--- config.mk ---
export PLATFORM = ihp-sg13g2
export DESIGN_NAME = audio_sample_cacher_flat
export DESIGN_NICKNAME = d
export VERILOG_FILES = /design/src/rtl/audio_sample_cacher_if.sv /design/src/rtl/audio_sample_cacher.sv /design/src/flat_wrapper.sv
export SDC_FILE = /design/constraint.sdc
export NUM_CORES = 1
export LEC_CHECK = 0
export BUFFER_PORTS_ARGS = -buffer_cell sg13g2_buf_2
export CAP_MARGIN = 20
export CELL_PAD_IN_SITES_DETAIL_PLACEMENT = 0
export CELL_PAD_IN_SITES_GLOBAL_PLACEMENT = 1
export CORE_MARGIN = 20
export CORE_UTILIZATION = 46
export CTS_CLUSTER_DIAMETER = 30
export DETAILED_ROUTE_END_ITERATION = 6
export PLACE_DENSITY_LB_ADDON = 0.12
export SYNTH_ARGS = -nofsm -noshare
export SYNTH_HDL_FRONTEND = slang
export SYNTH_SLANG_ARGS = --single-unit
--- constraint.sdc ---
create_clock -name Clock -period 2.6 [get_ports Clock]
set_clock_uncertainty 0.2 [all_clocks]
set_input_delay 0.26 -clock Clock [delete_from_list [all_inputs] [get_ports Clock]]
set_output_delay 0.26 -clock Clock [all_outputs]
set_load 0.02 [all_outputs]
--- src/rtl/audio_sample_cacher_if.sv ---
// Sample input and RAM write bus of the audio sample cacher.
// The master modport is the cacher's view; the slave modport is the environment's view.
interface audio_sample_cacher_if #(
  parameter int bw_dpram = 12,
  parameter int bw_data  = 16
);
  logic [bw_data-1:0]  DataL;
  logic [bw_data-1:0]  DataR;
  logic                SampleValid;
  logic [bw_dpram-1:0] RAM_WAddr;
  logic [bw_data-1:0]  RAM_D;
  logic                RAM_WE;

  modport master (
    input  DataL, DataR, SampleValid,
    output RAM_WAddr, RAM_D, RAM_WE
  );

  modport slave (
    output DataL, DataR, SampleValid,
    input  RAM_WAddr, RAM_D, RAM_WE
  );
endinterface

--- src/rtl/audio_sample_cacher.sv ---
// Captures stereo samples into one frame of the dual-port sample RAM (L low half, R high half),
// then holds the frame until Release. Optional 2:1 decimation: define CACHER_DECIM2_EN.
module audio_sample_cacher #(
  parameter int bw_dpram = 12,
  parameter int bw_data  = 16,
  parameter int bw_ovr   = 8
) (
  input  logic                  Clock,
  input  logic                  Reset,
  audio_sample_cacher_if.master bus,
  input  logic                  Release,
  output logic                  StartLoader,
  output logic                  FrameReady,
  output logic [bw_ovr-1:0]     Overrun,
  output logic                  SpacingErr
);
  localparam int bw_idx = bw_dpram - 1;
  localparam logic [bw_idx-1:0] idx_last = {bw_idx{1'b1}};
  localparam logic [bw_ovr-1:0] ovr_max  = {bw_ovr{1'b1}};

  typedef enum logic [1:0] {
    FILL = 2'd0,
    WR_R = 2'd1,
    FULL = 2'd2
  } state_t;

  state_t              state_r, state_s;
  logic [bw_idx-1:0]   idx_r, idx_s;
  logic [bw_data-1:0]  hold_r, hold_s;
  logic [bw_dpram-1:0] waddr_r, waddr_s;
  logic [bw_data-1:0]  wdata_r, wdata_s;
  logic                we_r, we_s;
  logic                start_r, start_s;
  logic                ready_r, ready_s;
  logic [bw_ovr-1:0]   ovr_r, ovr_s;
  logic                spc_r, spc_s;

`ifdef CACHER_DECIM2_EN
  logic                phase_r, phase_s;
  logic [bw_data-1:0]  prev_l_r, prev_l_s;
  logic [bw_data-1:0]  prev_r_r, prev_r_s;

  // Mean of two signed samples; the sum needs one guard bit before the arithmetic shift.
  function automatic logic [bw_data-1:0] avg2(input logic [bw_data-1:0] a,
                                              input logic [bw_data-1:0] b);
    logic [bw_data:0] sum;
    sum = {a[bw_data-1], a} + {b[bw_data-1], b};
    return sum[bw_data:1];
  endfunction
`endif

  // Next-state and next-output decode for the fill / write-right / full sequence.
  always_comb begin
    state_s = state_r;
    idx_s   = idx_r;
    hold_s  = hold_r;
    waddr_s = waddr_r;
    wdata_s = wdata_r;
    we_s    = 1'b0;
    start_s = 1'b0;
    ready_s = ready_r;
    ovr_s   = ovr_r;
    spc_s   = spc_r;
`ifdef CACHER_DECIM2_EN
    phase_s  = phase_r;
    prev_l_s = prev_l_r;
    prev_r_s = prev_r_r;
`endif
    case (state_r)
      FILL: begin
        if (bus.SampleValid) begin
`ifdef CACHER_DECIM2_EN
          if (!phase_r) begin
            prev_l_s = bus.DataL;
            prev_r_s = bus.DataR;
            phase_s  = 1'b1;
          end else begin
            we_s    = 1'b1;
            waddr_s = {1'b0, idx_r};
            wdata_s = avg2(prev_l_r, bus.DataL);
            hold_s  = avg2(prev_r_r, bus.DataR);
            phase_s = 1'b0;
            state_s = WR_R;
          end
`else
          we_s    = 1'b1;
          waddr_s = {1'b0, idx_r};
          wdata_s = bus.DataL;
          hold_s  = bus.DataR;
          state_s = WR_R;
`endif
        end else begin
          state_s = FILL;
        end
      end
      WR_R: begin
        we_s    = 1'b1;
        waddr_s = {1'b1, idx_r};
        wdata_s = hold_r;
        // A strobe landing here would collide with the right-channel write, so it is lost.
        if (bus.SampleValid) begin
          spc_s = 1'b1;
        end else begin
          spc_s = spc_r;
        end
        if (idx_r == idx_last) begin
          idx_s   = {bw_idx{1'b0}};
          start_s = 1'b1;
          ready_s = 1'b1;
          state_s = FULL;
        end else begin
          idx_s   = idx_r + {{(bw_idx-1){1'b0}}, 1'b1};
          state_s = FILL;
        end
      end
      FULL: begin
        if (bus.SampleValid && (ovr_r != ovr_max)) begin
          ovr_s = ovr_r + {{(bw_ovr-1){1'b0}}, 1'b1};
        end else begin
          ovr_s = ovr_r;
        end
        if (Release) begin
          ready_s = 1'b0;
          idx_s   = {bw_idx{1'b0}};
          state_s = FILL;
`ifdef CACHER_DECIM2_EN
          phase_s = 1'b0;
`endif
        end else begin
          state_s = FULL;
        end
      end
      default: begin
        state_s = FILL;
        idx_s   = {bw_idx{1'b0}};
      end
    endcase
  end

  // State, datapath and output registers.
  always_ff @(posedge Clock) begin
    if (Reset) begin
      state_r <= FILL;
      idx_r   <= {bw_idx{1'b0}};
      hold_r  <= {bw_data{1'b0}};
      waddr_r <= {bw_dpram{1'b0}};
      wdata_r <= {bw_data{1'b0}};
      we_r    <= 1'b0;
      start_r <= 1'b0;
      ready_r <= 1'b0;
      ovr_r   <= {bw_ovr{1'b0}};
      spc_r   <= 1'b0;
`ifdef CACHER_DECIM2_EN
      phase_r  <= 1'b0;
      prev_l_r <= {bw_data{1'b0}};
      prev_r_r <= {bw_data{1'b0}};
`endif
    end else begin
      state_r <= state_s;
      idx_r   <= idx_s;
      hold_r  <= hold_s;
      waddr_r <= waddr_s;
      wdata_r <= wdata_s;
      we_r    <= we_s;
      start_r <= start_s;
      ready_r <= ready_s;
      ovr_r   <= ovr_s;
      spc_r   <= spc_s;
`ifdef CACHER_DECIM2_EN
      phase_r  <= phase_s;
      prev_l_r <= prev_l_s;
      prev_r_r <= prev_r_s;
`endif
    end
  end

  assign bus.RAM_WAddr = waddr_r;
  assign bus.RAM_D     = wdata_r;
  assign bus.RAM_WE    = we_r;
  assign StartLoader   = start_r;
  assign FrameReady    = ready_r;
  assign Overrun       = ovr_r;
  assign SpacingErr    = spc_r;
endmodule

--- src/flat_wrapper.sv ---
// flat-port wrapper written by rule: the top's interface ports become plain ports
module audio_sample_cacher_flat 
#(
  parameter int bw_dpram = 12,
  parameter int bw_data  = 16,
  parameter int bw_ovr   = 8
)
  (Clock, Reset, Release, StartLoader, FrameReady, Overrun, SpacingErr, bus_DataL, bus_DataR, bus_SampleValid, bus_RAM_WAddr, bus_RAM_D, bus_RAM_WE);
  audio_sample_cacher_if #(.bw_dpram(bw_dpram), .bw_data(bw_data)) bus_i ();
  input  logic Clock;
  input  logic Reset;
  input  logic Release;
  output logic StartLoader;
  output logic FrameReady;
  output logic [bw_ovr-1:0] Overrun;
  output logic SpacingErr;
  input wire logic [$bits(bus_i.DataL)-1:0] bus_DataL;
  input wire logic [$bits(bus_i.DataR)-1:0] bus_DataR;
  input wire logic [$bits(bus_i.SampleValid)-1:0] bus_SampleValid;
  output wire logic [$bits(bus_i.RAM_WAddr)-1:0] bus_RAM_WAddr;
  output wire logic [$bits(bus_i.RAM_D)-1:0] bus_RAM_D;
  output wire logic [$bits(bus_i.RAM_WE)-1:0] bus_RAM_WE;
  assign bus_i.DataL = bus_DataL;
  assign bus_i.DataR = bus_DataR;
  assign bus_i.SampleValid = bus_SampleValid;
  assign bus_RAM_WAddr = bus_i.RAM_WAddr;
  assign bus_RAM_D = bus_i.RAM_D;
  assign bus_RAM_WE = bus_i.RAM_WE;
  audio_sample_cacher #(.bw_dpram(bw_dpram), .bw_data(bw_data), .bw_ovr(bw_ovr)) u_core (.Clock(Clock), .Reset(Reset), .bus(bus_i), .Release(Release), .StartLoader(StartLoader), .FrameReady(FrameReady), .Overrun(Overrun), .SpacingErr(SpacingErr));
endmodule
Yosys cells after proc, flatten, opt, wreduce, memory -nomap -nowiden
Cells that the tools add are included.

storage, ports and cells
  bits in writable memories = 0
  word-level logic and storage cells = 49
  flip-flop bits (word level) = 69
  bits in latches = 0
  bits in read-only memories = 0
  memories = 0

operators by class
  bitwise logic cells = 2
  add/subtract/negate cells = 2
  multipliers = 0
  div/mod/pow operators = 0
  reductions and logical operators = 11
  magnitude comparators = 0
  muxes and demuxes = 17
  shift-type cells = 0
  eq/ne operators = 7

operator list
  cell                                                  number
  one-hot mux 11 bit (3 select lines)                   1
  one-hot mux 16 bit (2 select lines)                   1
  one-hot mux 12 bit (2 select lines)                   1
  two-way mux 11 bit                                    2
  two-way mux 16 bit                                    1
  two-way mux 12 bit                                    1
  adder 11 x 1 -> 11 bit (second input constant)        1
  equality test 11 bit (second input constant)          1
  AND reduction 2 bit                                   5
  adder 8 x 1 -> 8 bit (second input constant)          1
  != test 8 bit (second input constant)                 1
  one-hot mux 2 bit (3 select lines)                    1
  two-way mux 1 bit                                     5
  two-way mux 2 bit                                     2
  != test 2 bit (second input constant)                 2
  one-hot mux 1 bit (2 select lines)                    2
  nonzero test 2 bit                                    2
  AND reduction 3 bit                                   1
  equality test 2 x 1 -> 1 bit (second input constant)  1
  equality test 2 bit (second input constant)           1
  zero test 2 bit                                       1
  != test 2 x 1 -> 1 bit (second input constant)        1
  inverter 1 bit                                        2
  OR reduction 2 bit                                    1
  logical AND 1 bit                                     1

Logic depth before layout (Yosys ltp)
Gate-level depths: netlist of run 1.

  word-level depth = 3
  mapped depth = 8
  mapped depth without buffers = 4

Least setup slack after synthesis of run 1
OpenSTA, ideal clock, no wires.

  path kind = reg-to-reg
  from = register u_core.idx_r[0]
  to = register u_core.state_r[1]
  clock period less this slack = 1196 ps
  arrival = 858 ps
  slack = 1404 ps
  required time = 2262 ps
  stages on the path, launching flop included = 6
  buffers on the path = 1
  path through = dfrbpq_1 -> buf_8 -> nand3_1 -> nor3_2 -> nand4_1 -> a221oi_1

between the ends
  word-level cells in the longest chain between the ends = 3

RTL lines
  what                                RTL line                    source
  start: declaration                  audio_sample_cacher.sv:28   logic [bw_idx-1:0] idx_r, idx_s;
  start signal: assignment            audio_sample_cacher.sv:144  idx_r <= {bw_idx{1'b0}};
  start signal: assignment            audio_sample_cacher.sv:160  idx_r <= idx_s;
  equality test 11 bit                audio_sample_cacher.sv:106  if (idx_r == idx_last) begin
  two-way mux 2 bit                   audio_sample_cacher.sv:106
  one-hot mux 2 bit (3 select lines)  audio_sample_cacher.sv:69   case (state_r)
  end signal: assignment              audio_sample_cacher.sv:159  state_r <= state_s;
  end: declaration                    audio_sample_cacher.sv:27   state_t state_r, state_s;

Every way passes these cells.
A chain may end at the register's enable or synchronous reset.

Final worst setup path of run 1
  from = register u_core.state_r[1]
  to = register u_core.hold_r[9]

between the ends
  word-level cells in the longest chain between the ends = 2

RTL lines
  what                                  RTL line                    source
  zero test 2 bit                       audio_sample_cacher.sv:69
  AND reduction 2 bit (no source line)  n/a
  end signal: assignment                audio_sample_cacher.sv:145  hold_r <= {bw_data{1'b0}};
  end signal: assignment                audio_sample_cacher.sv:161  hold_r <= hold_s;
  end: declaration                      audio_sample_cacher.sv:29   logic [bw_data-1:0] hold_r, hold_s;

Every way passes these cells.

==> results of run 1 <==
==> final cells by class <==
cell class / count / area (um^2) / share of cell area [%]
multi-input combinational: 252 / 2250 / 27.4
timing repair buffer: 140 / 1460 / 17.8
sequential: 69 / 3380 / 41.3
inverter: 28 / 152 / 1.86
clock inverter: 11 / 59.9 / 0.731
clock buffer: 17 / 392 / 4.78
tie: 69 / 501 / 6.11
==> metrics by stage <==
| stage | hold WS (ns) | power [W] | area [um^2] | std cells |
|---|---|---|---|---|
| 6_report | 0.0201 | 0.00246 | 8190 | 586 |
| 2_1_floorplan | 0.0792 | 0.00160 | 6510 | 445 |
| 3_5_place_dp | 0.0925 | 0.00166 | 7190 | 524 |
| 3_3_place_gp | 0.0864 | 0.00166 | 7190 | 524 |
| 5_1_grt | 0.0311 | 0.00254 | 8190 | 586 |
| 4_1_cts | 0.0160 | 0.00247 | 8190 | 586 |
==> logic make-up after synthesis <==
group / count (synthesis) / synth area share [%]
buffers and inverters: 55 / 6.39
other: 1 / 0.121
flip-flops: 69 / 56.1
AO/OA/AOI/OAI: 115 / 17.8
AND/OR/NAND/NOR: 137 / 19.6
==> power by group through the flow <==
stage	clock network, W	logic (W)	registers (W)
2_1_floorplan	0	0.0000818	0.00152
3_3_place_gp	0	0.000149	0.00151
3_5_place_dp	0	0.000151	0.00151
4_1_cts	0.000796	0.000183	0.00150
5_1_grt	0.000838	0.000206	0.00150
6_report	0.000779	0.000184	0.00150
==> synthesized netlist by cell type (5+ instances only) <==
cell type,number
a21oi_1,80
and2_1,6
buf_1,18
buf_2,7
dfrbpq_1,69
inv_1,28
nand2_1,61
nand2b_1,6
nand3_1,5
nand4_1,7
nor2_1,12
nor3_1,22
o21ai_1,29
==> flip-flops by register name, summed over array words and instances (netlist names), 2 cells and up <==
register              flops
u_core.idx_r             11
u_core.bus.RAM_D         16
u_core.hold_r            16
u_core.state_r            2
u_core.bus.RAM_WAddr     12
u_core.Overrun            8
==> path summary, 6_finish.rpt <==
| path | endpoint | slack (ns) | depth (start not counted) |
|---|---|---|---|
| hold reg to reg | u_core.SpacingErr | 0.09 | 2 |
| hold / removal | u_core.bus.RAM_D[15] | 0.02 | 5 |
| setup reg to reg | u_core.hold_r[9] | 0.76 | 7 |
| setup / recovery | u_core.hold_r[9] | 0.76 | 7 |
==> layer usage <==
metal	wire [um]	part of all wire, %
Metal2	6900	56
Metal4	176	1.4
Metal3	5170	42
Metal5	0	0
==> what timing repair did <==
action | in CTS | in global routing
hold buffers | 34 | 0
hold endpoints to repair | 35 | 0
setup buffers | 0 | 0
==> worst max-delay path, cell delays in order, from the launching register on <==
cell           delay (ns)
dfrbpq_1             0.18
buf_1                0.15
buf_1                0.21
or2_1                0.21
buf_1                0.21
nand2_1              0.09
a21oi_1              0.09
dlygate4sd3_1        0.39
==> metrics, run 1 <==
run status finished with violations; failing checks max-fanout violations; Sw Share 17.0%; Pwr Density 300 mW/mm^2; H-tree Lvls 4; Syn-to-layout area delta 36.1%; IR drop worst, VDD 3490 uV; Final Routed Wirelength 12200 um; CTS tree built; Cell Area, Synth approximately 0.006 mm^2; Metal3 GRT Util 10.8%; first drt pass iteration count 4; Worst Slack Setup Final roughly 0.76 ns; commonest non-fill, non-tap cell in the layout a21oi_1; max-cap viol count 0; DP HPWL slightly above 9000 um; worst-case clock buffer depth 2; Core Util, Final between 60% and 70%; CP startpoint kind flip-flop; Layout Nets roughly 610; unrepaired setup endpoints after global routing no; warning count from the yosys run 1; GPL Wtd Cong just under 0.5; wire length per cell 20.9 um; Worst Setup SP u_core.state_r[1]; ANT cells 0; Post-Synthesis Cells 377; global routing usage on Metal4 0.0386%; Fmax achieved ~540 MHz; FILL cells 660; sequential share of the synthesized area 56.1%; ratio of cells with drive above 1 in the final layout 16.2%; routed vias/inst 5.16; Die H 154 um; die area 0.0238 mm^2; post-cts resize count 0; Arrival @ worst endpoint 1.86 ns; floorplan core area 0.0125 mm^2; Synth Flop Type dfrbpq_1; total gr overflow 0; Initial Util 48.1%; Tap Count 0; RR Startpoint u_core.state_r[1]; Pins Over Slew Limit 0; Top Ports 76; crit path time final 1.84 ns; critical-path maximum fanout 8; setup TNS 0 ns; Routed Antenna Nets 0; initial antenna violation count 0; Leak 315 nW; Setup crit end kind flip-flop; cts bufs inserted 17; DRC 0; Yosys top cell area share 56.1%; Hold Crit Class in2reg; DR vias 3025; sequential share of power 60.8%; row count 29; IO Port Bufs 75; first-pass GRT wire length 19900 um; top cells by area, synth dfrbpq_1 56%, a21oi_1 12%, nand2_1 7.4%; vias in the first global route 3190; GRT Max-Usage Layer Metal2; total clock sinks between 60 and 70; commonest cells after routing, fill and taps aside 80 x a21oi_1, 75 x buf_2, 69 x dfrbpq_1, 69 x tiehi, 61 x nand2_1; Least-Margin Pin Slew 0.303 ns; area leader, netlist dfrbpq_1; combinational power share 7.5%; Internal Power 0.00204 W; hold path start bus_DataL[15]; Unique masters post-synth 28; Worst-Skew Late Latency 0.33 ns; Final period util a little under three quarters; Final setup violation count 0; switching power 0.000418 W; Hold Fails Final Rpt 0; CP Class reg2reg; clock share of power about a third; Req. time, crit path 2.61 ns; Die Wd between 150 and 200 um; routing usage on Metal2 19.4%; Worst slew margin ~90%; Root Buffer buf_4; Worst-path clk slew 0.03 ns; largest net degree at the start of global routing 17; GRT Util Overall about 7.3%; Place WS 1.01 ns; 1st-iter DRT viols 141; Avg Inst Size Synth approximately 16 um^2; pins over their fanout limit 1; #FFs+latches synth 69
No activity file was read; power rests on OpenSTA's default activity.
==> inputs of run 2 (changes only) <==
- CORE_UTILIZATION: 46 -> 43
- clock period: 2.6 -> 1.7 ns (I/O delays scaled with it)
==> run 2 against run 1 <==
- the run still ends with max-fanout violations unresolved
- core utilization fell by 3.7 points
- routed wire length grew 0.83%
- combinational power is 57% higher
- final cell count rose by 1.2%
- hold slack better by 0.069 ns
- critical path depth increased by 1
- power increased by 53%
- sequential share of layout area is 0.38 points lower
- register-to-register slack got worse by 0.47 ns
- sequential power increased by 53%
- critical path type is now in2reg
- largest cell class unchanged
- largest power group unchanged
==> metrics, run 2 (same netlist as run 1, synthesis figures left out) <==
DP HPWL 9320 um; Hold Fails Final Rpt 0; total clock sinks 69; commonest non-fill, non-tap cell in the layout a21oi_1; routed vias/inst 5.03; Inst Count DP 529; Placed Area 0.00723 mm^2; GRT Util Overall approximately 7%; first drt pass iteration count 4; Worst-path clk slew 0.03 ns; wire length per cell 20.8 um; initial antenna violation count 0; final non-filler cell total approximately 590; ANT cells 0; largest net degree at the start of global routing 17; max-cap viol count 0; setup TNS 0 ns; post-route cell area between 0.008 and 0.009 mm^2; CTS tree built; Fmax achieved 703 MHz; Place WS 0.309 ns; GPL Wtd Cong 0.506; H-tree Lvls 4; CP startpoint kind input port; Syn-to-layout area delta 37.4%; Layout Nets 620; Design Power 0.00376 W; failing checks max-fanout violations; critical-path maximum fanout 8; Root Buffer buf_4; DR vias 2981; Die Wd between 150 and 200 um; Tap Count 0; post-cts resize count 0; Req. time, crit path about 1.7 ns; run status finished with violations; 1st-iter DRT viols 149; vias in the first global route 3097; Pwr Density 454 mW/mm^2; Hold Crit Class reg2reg; Initial Util 45.0%; Worst Slack Setup Final 0.278 ns; Top Ports 76; IO Port Bufs 75; first-pass GRT wire length 19700 um; Worst-Skew Late Latency 0.33 ns; ratio of cells with drive above 1 in the final layout 16.2%; FILL cells 729; Arrival @ worst endpoint 1.43 ns; crit path time final 1.42 ns; Pins Over Slew Limit 0; cts bufs inserted 17; unrepaired setup endpoints after global routing no; Final period util 83.7%; Final setup violation count 0; DRC 0; row count 30; CP Class in2reg; worst-case clock buffer depth 2; pins over their fanout limit 1; Final Routed Wirelength approximately 12000 um; Least-Margin Pin Slew 0.232 ns; floorplan core area 0.0134 mm^2; die area 0.0251 mm^2; IR drop worst, VDD 5670 uV; Die H roughly 160 um; Leak approximately 360 nW; Routed Antenna Nets 0; Worst slew margin between 90% and 100%; commonest cells after routing, fill and taps aside 80 x a21oi_1, 75 x buf_2, 69 x dfrbpq_1, 69 x tiehi, 61 x nand2_1; total gr overflow 0; Setup crit end kind flip-flop
==> run 2: cell types whose count changed in the layout (fill, tap and decap cells not counted) <==
| cell | before | now |
|---|---|---|
| buf_4 | 1 | 2 |
| dlygate4sd3_1 | 34 | 36 |
| buf_1 | 31 | 35 |
==> run 2: power by group <==
part / total (W) / internal, W / switching, W
clock network: 0.00118 / 0.000727 / 0.000455
registers: 0.00229 / 0.00227 / 0.0000192
logic: 0.000288 / 0.000130 / 0.000158
==> run 2: timing repair <==
item | CTS | global route
endpoints found under the hold margin | 44 | 0
setup buffers | 0 | 0
hold buffers | 36 | 0
==> run 2: worst max-delay path, cell delays in order <==
cell           delay, ns
dlygate4sd3_1       0.36
buf_2               0.12
nand2b_1            0.15
buf_1               0.20
buf_1               0.17
nor3_1              0.13
a21oi_1             0.06
a21oi_1             0.07
==> run 2: layout make-up <==
type,instances,area [um^2],area share [%]
repair buffers,147,1540,18.6
inverters,28,152,1.84
flip-flops and latches,69,3380,40.9
multi-input cells,252,2250,27.2
clock inverters,11,59.9,0.724
clock buffers,17,392,4.74
tie cells,69,501,6.06
==> run 2: layer usage <==
metal   track usage, %  wire [um]  up-vias
Metal1               -          -     1682
Metal5               0          0        -
Metal3            10.7       5380       21
Metal4               0         96        0
Metal2            18.3       6870     1278
==> run 2: through the flow <==
stage / hold WS, ns / util, %
finish: 0.0889 / 61.8
global route: 0.108 / 61.8
CTS: 0.0936 / 61.8
detailed placement: 0.0844 / 54.0
global placement: 0.0764 / 54.0
floorplan: 0.0758 / -
==> run 2: path summary, 6_finish.rpt <==
path	from	cells after the start	slack, ns	endpoint
worst min-delay path	u_core.SpacingErr	2	0.09	u_core.SpacingErr
worst min register to register	u_core.SpacingErr	2	0.09	u_core.SpacingErr
worst max-delay path	bus_SampleValid	8	0.28	u_core.bus.RAM_D[2]
worst max register to register	u_core.state_r[1]	6	0.29	u_core.bus.RAM_D[4]
